==> config.mk <==
export PLATFORM = asap7
export DESIGN_NAME = nor_bus_ctrl
export DESIGN_NICKNAME = d
export VERILOG_FILES = /design/src/rtl/nor_bus_ctrl.sv
export SDC_FILE = /design/constraint.sdc
export NUM_CORES = 1
export LEC_CHECK = 0
export BUFFER_PORTS_ARGS = -buffer_cell BUFx2_ASAP7_75t_R
export CAP_MARGIN = 20
export CORE_MARGIN = 1
export CORE_UTILIZATION = 58
export CORNER = TC
export DETAILED_ROUTE_END_ITERATION = 8
export GPL_ROUTABILITY_DRIVEN = 0
export HOLD_SLACK_MARGIN = 15.0
export PLACE_DENSITY = 0.95
export SLEW_MARGIN = 20
export SYNTH_ARGS = -nofsm -noshare
export SYNTH_HDL_FRONTEND = slang
export SYNTH_SLANG_ARGS = --single-unit
==> constraint.sdc <==
# times in ps, capacitances in fF
create_clock -name clk_i -period 850 [get_ports clk_i]
set_input_delay 255 -clock clk_i [delete_from_list [all_inputs] [get_ports clk_i]]
set_output_delay 255 -clock clk_i [all_outputs]
set_load 5 [all_outputs]
==> src/rtl/nor_bus_ctrl.sv <==
// nor_bus_ctrl: Wishbone slave to asynchronous NOR flash bus sequencer.
// Define NOR_BUS_CTRL_RYBY_WAIT_EN to wait on RY/BY# after each write.
module nor_bus_ctrl #(
  parameter int ADDRBITS       = 26,
  parameter int DATABITS       = 16,
  parameter int T_RD           = 8,
  parameter int T_WP           = 4,
  parameter int T_WH           = 2,
  parameter int TIMEOUT_CYCLES = 65535
) (
  input  logic                clk_i,
  input  logic                reset_i,
  input  logic                wb_cyc_i,
  input  logic                wb_stb_i,
  input  logic                wb_we_i,
  input  logic [ADDRBITS-1:0] wb_adr_i,
  input  logic [DATABITS-1:0] wb_dat_i,
  output logic [DATABITS-1:0] wb_dat_o,
  output logic                wb_ack_o,
  output logic                wb_err_o,
  output logic                wb_stall_o,
  output logic [ADDRBITS-1:0] flash_adr_o,
  output logic [DATABITS-1:0] flash_dq_o,
  output logic                flash_dq_oe_o,
  output logic                flash_ce_n_o,
  output logic                flash_oe_n_o,
  output logic                flash_we_n_o,
  input  logic [DATABITS-1:0] flash_dq_i,
  input  logic                flash_ry_by_i,
  output logic                busy_o
);
  typedef enum logic [2:0] {IDLE, RD, WR_SETUP, WR_PULSE, WR_HOLD, RDY_WAIT, RESP} state_t;
  state_t state, state_nxt;
  logic [31:0] cnt;
  logic we_q;
  logic err_q;
  logic accept;
  assign accept = wb_cyc_i && wb_stb_i && state == IDLE;
`ifdef NOR_BUS_CTRL_RYBY_WAIT_EN
  logic [1:0] ry_sync;
  logic ready_ok;
  assign ready_ok = cnt >= 32'd1 && ry_sync[1];
  always_ff @(posedge clk_i)
    if (reset_i) begin
      ry_sync <= 2'b11;
      err_q   <= 1'b0;
    end else begin
      ry_sync <= {ry_sync[0], flash_ry_by_i};
      if (accept) err_q <= 1'b0;
      else if (state == RDY_WAIT && state_nxt == RESP && !ready_ok) err_q <= 1'b1;
    end
`else
  logic unused_ry;
  assign unused_ry = flash_ry_by_i ^ (TIMEOUT_CYCLES == 0);
  assign err_q = 1'b0;
`endif
  always_ff @(posedge clk_i)
    if (reset_i) begin
      state <= IDLE;
      cnt   <= '0;
    end else begin
      state <= state_nxt;
      cnt   <= (state_nxt != state || state == IDLE) ? '0 : cnt + 32'd1;
    end
  always_comb begin
    state_nxt = state;
    case (state)
      IDLE:     if (accept) state_nxt = wb_we_i ? WR_SETUP : RD;
      RD:       if (cnt == T_RD - 1) state_nxt = RESP;
      WR_SETUP: state_nxt = WR_PULSE;
      WR_PULSE: if (cnt == T_WP - 1) state_nxt = WR_HOLD;
`ifdef NOR_BUS_CTRL_RYBY_WAIT_EN
      WR_HOLD:  if (cnt == T_WH - 1) state_nxt = RDY_WAIT;
      RDY_WAIT: if (ready_ok || cnt == TIMEOUT_CYCLES - 1) state_nxt = RESP;
`else
      WR_HOLD:  if (cnt == T_WH - 1) state_nxt = RESP;
`endif
      default:  state_nxt = IDLE;
    endcase
  end
  always_ff @(posedge clk_i)
    if (reset_i) begin
      flash_adr_o <= '0;
      flash_dq_o  <= '0;
      wb_dat_o    <= '0;
      we_q        <= 1'b0;
    end else begin
      if (accept) begin
        flash_adr_o <= wb_adr_i;
        flash_dq_o  <= wb_dat_i;
        we_q        <= wb_we_i;
      end
      if (state == RD && state_nxt == RESP && !we_q) wb_dat_o <= flash_dq_i;
    end
  // Strobes decode purely from the state register, so wb inputs never reach the flash pins.
  always_comb begin
    flash_ce_n_o  = !(state inside {RD, WR_SETUP, WR_PULSE, WR_HOLD});
    flash_oe_n_o  = state != RD;
    flash_we_n_o  = state != WR_PULSE;
    flash_dq_oe_o = state inside {WR_SETUP, WR_PULSE, WR_HOLD};
    wb_stall_o    = state != IDLE;
    busy_o        = state != IDLE;
    wb_ack_o      = state == RESP && wb_cyc_i && !err_q;
    wb_err_o      = state == RESP && wb_cyc_i && err_q;
  end
endmodule
======== Word level (Yosys, flattened, before mapping) ========
Index checks and enable logic that the tools add are counted.
word-level totals
  flip-flop bits (word level) ............. 94
  word-level logic and storage cells ...... 38
operators by class
  add/subtract/negate cells ............... 1
  eq/ne operators ......................... 12
  multiplexer cells ....................... 6
  reductions and logical operators ........ 13
operator list
  operator                                               count
  adder 32 x 1 -> 32 bit, second input constant          1
  == test 32 x 1 -> 1 bit, second input constant         1
  == test 32 x 2 -> 1 bit, second input constant         1
  == test 32 x 3 -> 1 bit, second input constant         1
  one-hot mux 3 bit (5 select lines)                     1
  2-to-1 mux 3 bit                                       4
  == test 3 bit, second input constant                   3
  == test 3 x 2 -> 1 bit, second input constant          2
  nonzero test 3 bit                                     2
  logical AND 1 bit                                      5
  nonzero test 4 bit                                     1
  == test 3 x 1 -> 1 bit, second input constant          1
  zero test 3 bit                                        1
  inequality test 3 x 1 -> 1 bit, second input constant  1
  inequality test 3 x 2 -> 1 bit, second input constant  1
  inequality test 3 bit                                  1
  zero test 1 bit                                        2
  2-to-1 mux 2 bit                                       1
  OR reduction 2 bit                                     1
  logical OR 1 bit                                       1

======== Logic depth before layout (Yosys ltp) ========
Gate-level depths: netlist of run 1.
  word-level depth ........................ 7
  mapped depth ............................ 10
  mapped depth without buffers ............ 6

======== Least setup slack after synthesis of run 1 ========
OpenSTA, ideal clock, no wires.
  kind .................................... input port to output port
  from .................................... in wb_cyc_i
  to ...................................... out wb_ack_o
  arrival ................................. 303.9 ps
  required time ........................... 595.0 ps
  setup slack ............................. 291.1 ps
  stages on the path ...................... 1
  buffers on the path ..................... 0
  cell sequence ........................... AND4x1
between the ends
  word-level cells in the longest chain between the ends .. 1
RTL lines
  what                line  RTL
  start: declaration  13    input logic wb_cyc_i,
  logical AND 1 bit   -
  end: declaration    19    output logic wb_ack_o,
Every way passes these cells.

======== Final worst setup path of run 1 ========
Same ends and word-level chain as after synthesis.

==> results of run 1 <==
## power by group through the flow
| stage | Sequential, uW | Clock [uW] | Combinational, uW |
|---|---|---|---|
| after floorplan | 145 | 0 | 38.4 |
| after global placement | 146 | 0 | 49.2 |
| after detailed placement | 146 | 0 | 49.8 |
| after CTS | 140 | 64.9 | 50.1 |
| after global routing | 140 | 69.2 | 52.3 |
| final | 140 | 64.9 | 50.3 |
## layer usage
| layer | wire, um | part of all wire | vias to the layer above |
|---|---|---|---|
| M7 | 0 | 0 | - |
| M6 | 0 | 0 | 0 |
| M5 | 55 | 0.045 | 0 |
| M4 | 158 | 0.13 | 69 |
| M3 | 578 | 0.47 | 275 |
| M2 | 427 | 0.35 | 2417 |
| M1 | - | - | 1824 |
## cells in the final DEF (no fill, tap or decap), drive strengths merged
cell type / count
AND3: 22
OR5: 4
INV: 86
AOI22: 1
AO22: 1
AO21: 45
DFFHQN: 94
AND4: 9
AOI211: 1
AND5: 3
OR3: 13
XNOR2: 1
NAND2: 13
AOI21: 1
AOI221: 16
XOR2: 12
BUF: 146
OR2: 5
OAI21: 9
AND2: 3
OR4: 8
NOR2: 3
TIELO: 1
OA211: 63
OA21: 15
## worst max-delay path, delay by kind of cell
kind | cells | cell delay (ps)
simple gates | 1 | 30
buf+inv | 2 | 45
## flip-flops by register name (all words and copies together), names as in the netlist
| name | count |
|---|---|
| cnt | 32 |
| flash_adr_o | 26 |
| flash_dq_o | 16 |
| state | 3 |
| wb_dat_o | 16 |
| we_q | 1 |
## final cells by class
cell class	count	area, sq um	share of cell area
tie cells	1	0.0437	0.000608
clock buffers	14	1.20	0.0166
flip-flops and latches	94	27.4	0.381
well taps	74	2.16	0.0300
repair buffers	132	9.81	0.136
multi-input cells	248	27.5	0.382
inverters	84	3.67	0.0511
clock inverters	2	0.175	0.00243
## cell families after synthesis
logic type	after synthesis	synth area share
buffers and inverters	121	0.107
DFF	94	0.445
and+or+nand+nor	83	0.125
other	1	0.000711
xor gates and xnor gates	13	0.0339
AOI/OAI and AO/OA	152	0.288
## through the flow
step / setup slack [ps] / std cells / area [sq um] / hold WS, ps
floorplan: 291 / 464 / 61.6 / 58.8
global placement: 259 / 631 / 70.3 / 61.2
detailed placement: 258 / 631 / 70.3 / 60.9
CTS: 264 / 647 / 71.7 / 61.1
global route: 251 / 649 / 72.0 / 62.8
finish: 264 / 649 / 72.0 / 61.4
## worst paths after layout
path / to / cells after the start
setup / recovery: wb_ack_o / 3
hold / removal: wb_dat_o[14] / 1
setup reg to reg: cnt[17] / 6
hold reg to reg: wb_dat_o[14] / 1
==> run metrics, run 1 <==
HPWL Detailed=roughly 870 um; register bit count reported by yosys=94; Root Driver=BUFx2; worst slew pin tran=199 ps; max_cap viols=0; total wire length=1220 um; unrepaired setup endpoints after global routing=no; register area share after synthesis=0.445; Synth warnings=1; Post-Route Setup TNS=0 ps; endpoints failing hold=0; Antenna diodes=0; Vias/cell=7.06; Slew Limit Fails=0; sw frac=0.288; Hold Startpoint=wb_dat_o[14]; CP startpoint kind=input pin; outcome=completed; Longest Clk Path Bufs=2; vias in the first global route=between 4,000 and 5,000; clock share of power=0.254; IO Port Bufs=around 130; Crit path top cell by count=BUFx2; Final Setup Violations=0; FF-to-FF Start=state[0]; Psw=73.6 uW; fill cell count=491; CP Class=input pin to output port; top post-synthesis cells by count=DFFHQNx1, INVx1, OA211x2; Post-Synthesis Cell Area=61.6 sq um; Yosys top cell by area=DFFHQNx1; die height=12.3 um; Gate power share=0.197; M4 usage=0.0340; starting density of the core=0.601; slowest stage delay, CP=30 ps; clk slew on worst S/H paths=43 ps; Ports=130; cells along the critical path=BUFx2, AND4x1, BUFx2; CP endpoint kind=output port; static leakage=between 0.06 and 0.07 uW; first-pass detailed-route iteration total=4; worst hold path class=flip-flop to flip-flop; crit path DAT=~330 ps; vias=between 4,000 and 5,000; GR Util M2=0.226; slowest CP cell=AND4x1; Main synth FF type=DFFHQNx1; share of cells above drive strength 1=0.430; initial DRC count=225; syn avg cell area=0.133 sq um; Critical Path RT=595 ps; async set-reset flop share out of synthesis=0; sequential power share=0.549; final global-route overflow total=0; Rel. slew slack=0.377; post-synthesis net count=528; top-count cell post-synth=DFFHQNx1; library cells used by synthesis=27; area share of the largest cell type after synthesis=0.445; global-route wire length before repair=1950 um; final core utilization=0.702; drt drc=0; GR peak layer=M2; Period Utilization, post-route=0.690; Area Overhead vs Synth=16.9%; worst setup skew after layout=around 7.4 ps; fin nets=between 600 and 700; post-layout total power=approximately 260 uW; VDD IR max=1700 uV; die area=around 150 sq um; Critical Path Start=wb_cyc_i; worst-path fanout max=2; Final Critical Period=586 ps; r2r setup slk=418 ps; WL/cell=between 1.5 and 2 um; internal power=182 uW; Die Wd=12.3 um; Core Box Area=102 sq um; CTS tree=built; pin count of the biggest net entering global routing=46; H-tree depth=3; Clock Sinks=94; Max Freq=1710 MHz; CTS Buf Count=9; P per Cell Area=3550 nW/um^2; Post-CTS Hold Fix Bufs=0; synth top area cells=DFFHQNx1, OA211x2, AO21x1, INVx1, AOI221x1; post-cts resize count=0; DRT antenna net count=0; Setup Fix Bufs, Post-CTS=0; Std-Cell Rows=37; M3 Track Usage GR=0.182; Skew-Pair Late Insertion Delay=69 ps; Cells after Synth=464; GRT Util Overall=0.0972
No activity file was read; power rests on OpenSTA's default activity.
==> run 2, diff against run 1 <==
Settings changed: CORE_UTILIZATION 58 to 54, PLACE_DENSITY 0.95 to 0.92.
Clock period 850 ps to 560 ps, I/O delays scaled along.
==> run 2 against run 1 <==
  * First-iteration DRC count is 76% lower
  * Final cell count is 0.77% higher
  * Worst setup slack worse by 200 ps
  * Largest cell class unchanged
  * Sequential cell count stayed put
  * Hold slack better by 0.16 ps
  * Clock power is 130% higher
  * Wire length hardly changed
  * Critical path depth is 1 higher
  * Clock skew is 3.0 ps lower
  * Largest power group unchanged
  * Highest routed layer unchanged
  * Utilization is 4.9 points lower
  * Count of clock-buffer cells in the layout is 1 higher
==> run metrics, run 2 (synthesized netlist as in run 1, its figures left out) <==
outcome=completed; Die Wd=12.7 um (+3.0%); vias=4,734 (+3.2%); Area Overhead vs Synth=18.9%; H-tree depth=3 (unchanged); CTS Buf Count=9 (unchanged); slowest CP cell=DFFHQNx1; pin count of the biggest net entering global routing=45 (-2.2%); IO Port Bufs=127 (unchanged); VDD IR max=3480 uV (+110%); Psw=114 uW (+55%); Root Driver=BUFx4; Gate power share=0.172 (-0.025); cells along the critical path=INVx1, AND3x1, NOR2x1, BUFx2; first-pass detailed-route iteration total=4 (unchanged); Vias/cell=7.24 (+2.5%); Final Setup Violations=0 (unchanged); Slew Limit Fails=0 (unchanged); max reg flops=32 (unchanged); Antenna diodes=0 (unchanged); Top reg by flops=cnt; global-route wire length before repair=1970 um (+0.67%); PnR worst setup slack=67.4 ps (-197 ps); static leakage=0.0676 uW (+3.0%); CP endpoint kind=output port; internal power=328 uW (+80%); die area=161 sq um (+6.2%); Period Utilization, post-route=0.880; leading cell types in the layout, fill and taps excluded=BUFx2, DFFHQNx1, INVx1; worst setup skew after layout=4.44 ps (-3.00 ps); Post-Route Setup TNS=0 ps (unchanged); Critical Path RT=392 ps (-203 ps); Rel. slew slack=0.499 (+0.122); final global-route overflow total=0 (unchanged); HPWL Detailed=889 um (+2.4%); slowest stage delay, CP=81 ps (+51 ps); crit path DAT=325 ps (-6 ps); WL/cell=1.87 um (-0.68%); clock share of power=0.345 (+0.091); Skew-Pair Late Insertion Delay=65 ps (-4 ps); fin nets=635 (+0.16%); largest registers=cnt: 32 flops, flash_adr_o: 26 flops; Placed Area=70.7 sq um (+0.54%); # placed instances=638 (+1.1%); sequential power share=0.483 (-0.066); Longest Clk Path Bufs=2 (unchanged); Std-Cell Rows=39 (+5.4%); most common library cell in the layout ignoring fill and taps=BUFx2; Ports=130 (unchanged); DRT antenna net count=0 (unchanged); Layout Cells excl Fill=654 (+0.77%); die height=12.7 um (+3.0%); vias in the first global route=4,353 (+1.0%); worst hold path class=flip-flop to flip-flop; total wire length=1220 um (about the same); starting density of the core=0.550 (-0.0510); GRT Util Overall=0.0904 (-0.00684); sw frac=0.258 (-0.0305); CP delay by family, top=simple AND/OR/NAND/NOR gates; worst slack, placed=112 ps (-146 ps); Setup Fix Bufs, Post-CTS=0 (unchanged); initial DRC count=54 (-76%); max_cap viols=0 (unchanged); Clock Sinks=94 (unchanged); worst slew pin tran=160 ps (-39.0 ps); CP startpoint kind=flip-flop; post-route cell area=73.2 sq um (+1.7%); Buf+Inv Stages, Crit Path=2 (unchanged); endpoints failing hold=0 (unchanged); CTS tree=built; Core Box Area=112 sq um (+9.3%); share of cells above drive strength 1=0.431 (+0.000990); post-cts resize count=0 (unchanged); CP Class=flip-flop to output port; Post-CTS Hold Fix Bufs=0 (unchanged); post-layout total power=442 uW (+73%); P per Cell Area=6030 nW/um^2 (+70%); drt drc=0 (unchanged); clk slew on worst S/H paths=28 ps (-15 ps); unrepaired setup endpoints after global routing=no; worst-path fanout max=19 (+17); r2r setup slk=149 ps (-269 ps); Max Freq=2030 MHz; Final Critical Period=493 ps
-- run 2: area by class of cell --
class                      count  area (sq um)
clock inverter                 1         0.117
sequential                    94          27.4
inverter                      84          3.67
tie                            1        0.0437
timing repair buffer         133          9.78
clock buffer                  15          2.39
multi-input combinational    248          27.5
fill                         531          38.8
tap                           78          2.27
-- run 2: power by group through the flow --
stage / registers, uW / logic, uW / clock network [uW]
6_report: 213 / 76.2 / 152
4_1_cts: 213 / 76.2 / 153
2_1_floorplan: 220 / 58.3 / 0
3_5_place_dp: 222 / 76.0 / 0
5_1_grt: 214 / 79.2 / 159
3_3_place_gp: 222 / 75.1 / 0
-- run 2: path summary, 6_finish.rpt --
check / from / to / cells past startpoint
worst min-delay path: wb_dat_o[4] / wb_dat_o[4] / 1
worst max register to register: state[0] / cnt[17] / 7
worst max-delay path: state[0] / flash_ce_n_o / 4
worst min register to register: wb_dat_o[4] / wb_dat_o[4] / 1
-- run 2: stage by stage --
step	hold WS, ps	utilization
after detailed placement	60.4	0.631
after global routing	62.4	0.653
after global placement	61.2	0.631
after CTS	61.9	0.653
final	61.5	0.653
after floorplan	58.8	-
-- run 2: metal layers --
layer  track usage  up-vias  routed length (um)
M5          0.0390        0                  60
M4          0.0255       78                 136
M2           0.216     2482                 465
M3           0.166      348                 558
M1               -     1826                   -
M6               0        0                   0
M7               0        -                   0
==> run 3, diff against run 2 <==
Settings changed: CELL_PAD_IN_SITES_DETAIL_PLACEMENT set to 0, CELL_PAD_IN_SITES_GLOBAL_PLACEMENT set to 1, CORE_UTILIZATION 54 to 41, PLACE_DENSITY 0.92 to 0.79.
==> run 3 against run 2 <==
  * Clock power is 14% lower
  * Register-to-register slack better by 6 ps
  * Sequential share of layout area is 0.10 points higher
  * Critical path depth stayed put
  * Clock skew is 0.61 ps higher
  * Hold slack worse by 0.40 ps
  * Utilization is 16 points lower
  * Highest routed layer unchanged
==> run metrics, run 3 (synthesized netlist as in run 1, its figures left out) <==
Post-Route Setup TNS=0 ps (unchanged); worst slew pin tran=165 ps (+4.90 ps); HPWL Detailed=870 um (-2.1%); final core utilization=0.492 (-0.161); PnR worst setup slack=69.7 ps (+2.33 ps); Vias/cell=6.88 (-4.9%); GRT Util Overall=0.0754 (-0.0150); crit path DAT=322 ps (-2 ps); most common library cell in the layout ignoring fill and taps=BUFx2; M3 Track Usage GR=0.128 (-0.0374); Setup Fix Bufs, Post-CTS=0 (unchanged); final global-route overflow total=0 (unchanged); Core Box Area=148 sq um (+32%); VDD IR max=1420 uV (-59%); P per Cell Area=5740 nW/um^2 (-4.9%); H-tree depth=3 (unchanged); total wire length=1260 um (+2.9%); Std-Cell Rows=45 (+15%); Longest Clk Path Bufs=2 (unchanged); first-pass detailed-route iteration total=4 (unchanged); max_cap viols=0 (unchanged); GR peak layer=M2; sequential power share=0.509 (+0.026); pin count of the biggest net entering global routing=45 (unchanged); CP endpoint kind=output port; internal power=303 uW (-7.7%); Gate power share=0.182 (+0.010); vias in the first global route=4,275 (-1.8%); DRT antenna net count=0 (unchanged); endpoints failing hold=0 (unchanged); CP startpoint kind=flip-flop; outcome=completed; Skew-Pair Late Insertion Delay=66 ps (+2 ps); worst slack, placed=136 ps (+24.5 ps); Max Freq=2040 MHz (+0.47%); Die Wd=14.3 um (+12%); Period Utilization, post-route=0.876 (-0.00415); CP Class=flip-flop to output port; global-route wire length before repair=2030 um (+3.4%); CTS Buf Count=9 (unchanged); GR Util M2=0.188 (-0.0281); worst setup skew after layout=5.05 ps (+0.613 ps); WL/cell=1.89 um (+1.2%); Root Driver=BUFx4; Rel. slew slack=0.483 (-0.0153); vias=4,577 (-3.3%); max reg flops=32 (unchanged); Top reg by flops=cnt; die height=14.3 um (+12%); Ports=130 (unchanged); M4 usage=0.0201 (-0.00544); worst-path fanout max=19 (unchanged); die area=203 sq um (+26%); share of cells above drive strength 1=0.430 (-0.000990); Final Critical Period=490 ps (-2.33 ps); Final Setup Violations=0 (unchanged); fin nets=635 (unchanged); post-cts resize count=0 (unchanged); Area Overhead vs Synth=18.6%; static leakage=0.0667 uW (-1.4%); CTS tree=built; largest registers=cnt: 32 flops, flash_adr_o: 26 flops; clk slew on worst S/H paths=28 ps (about the same); worst hold path class=flip-flop to flip-flop; initial DRC count=173 (+220%); IO Port Bufs=127 (unchanged); starting density of the core=0.415 (-0.134); Clock Sinks=94 (unchanged); leading cell types in the layout, fill and taps excluded=BUFx2, DFFHQNx1, INVx1; unrepaired setup endpoints after global routing=no; sw frac=0.278 (+0.0196); Psw=116 uW (+2.1%); drt drc=0 (unchanged); Antenna diodes=0 (unchanged); Slew Limit Fails=0 (unchanged); clock share of power=0.309 (-0.036); Post-CTS Hold Fix Bufs=0 (unchanged); Critical Path RT=392 ps (about the same)
-- run 3: cell types whose count changed in the layout (fill, tap and decap cells not counted) --
cell    previous run  this run
BUFx2            128       127
BUFx10             2         1
INVx6              1         0
INVx5              0         2
INVx3              0         1
BUFx24             2         1
-- run 3: power groups by stage --
stage               combinational [uW]  sequential [uW]  clock, uW
finish                            76.2              213        130
global route                      79.5              213        138
CTS                               76.7              213        131
detailed placement                76.4              222          0
global placement                  75.9              222          0
floorplan                         58.3              220          0
-- run 3: worst max-delay path, cell delays in order (launching register included) --
cell and delay [ps]:
DFFHQNx1 82, INVx1 27, AND3x1 79, INVx1 30, BUFx2 36
-- run 3: routing by layer --
layer,wire length (um),part of all wire
M2,560,0.45
M3,536,0.43
M4,92,0.073
M5,65,0.052
M6,0,0
M7,0,0
-- run 3: final cells by class --
class | instances | area (sq um)
tie | 1 | 0.0437
timing repair buffer | 133 | 9.78
clock buffer | 12 | 1.68
inverter | 84 | 3.67
multi-input combinational | 248 | 27.5
clock inverter | 3 | 0.277
sequential | 94 | 27.4
fill | 762 | 75.3
tap | 90 | 2.62
-- run 3: final timing paths --
check,cells after the start,slack (ps),to,startpoint
max reg2reg,6,155,wb_dat_o[6],state[0]
min reg2reg,1,61,wb_dat_o[8],wb_dat_o[8]
max,4,70,flash_oe_n_o,state[0]
min,1,61,wb_dat_o[8],wb_dat_o[8]
-- run 3: stage by stage --
| stage | cell area [sq um] | hold WS [ps] | instances | power, uW |
|---|---|---|---|---|
| 2_1_floorplan | 61.6 | 58.8 | 464 | 279 |
| 3_3_place_gp | 71.0 | 61.3 | 650 | 298 |
| 3_5_place_dp | 71.0 | 61.4 | 650 | 298 |
| 4_1_cts | 73.0 | 61.8 | 665 | 421 |
| 5_1_grt | 73.0 | 62.9 | 665 | 431 |
| 6_report | 73.0 | 61.1 | 665 | 419 |
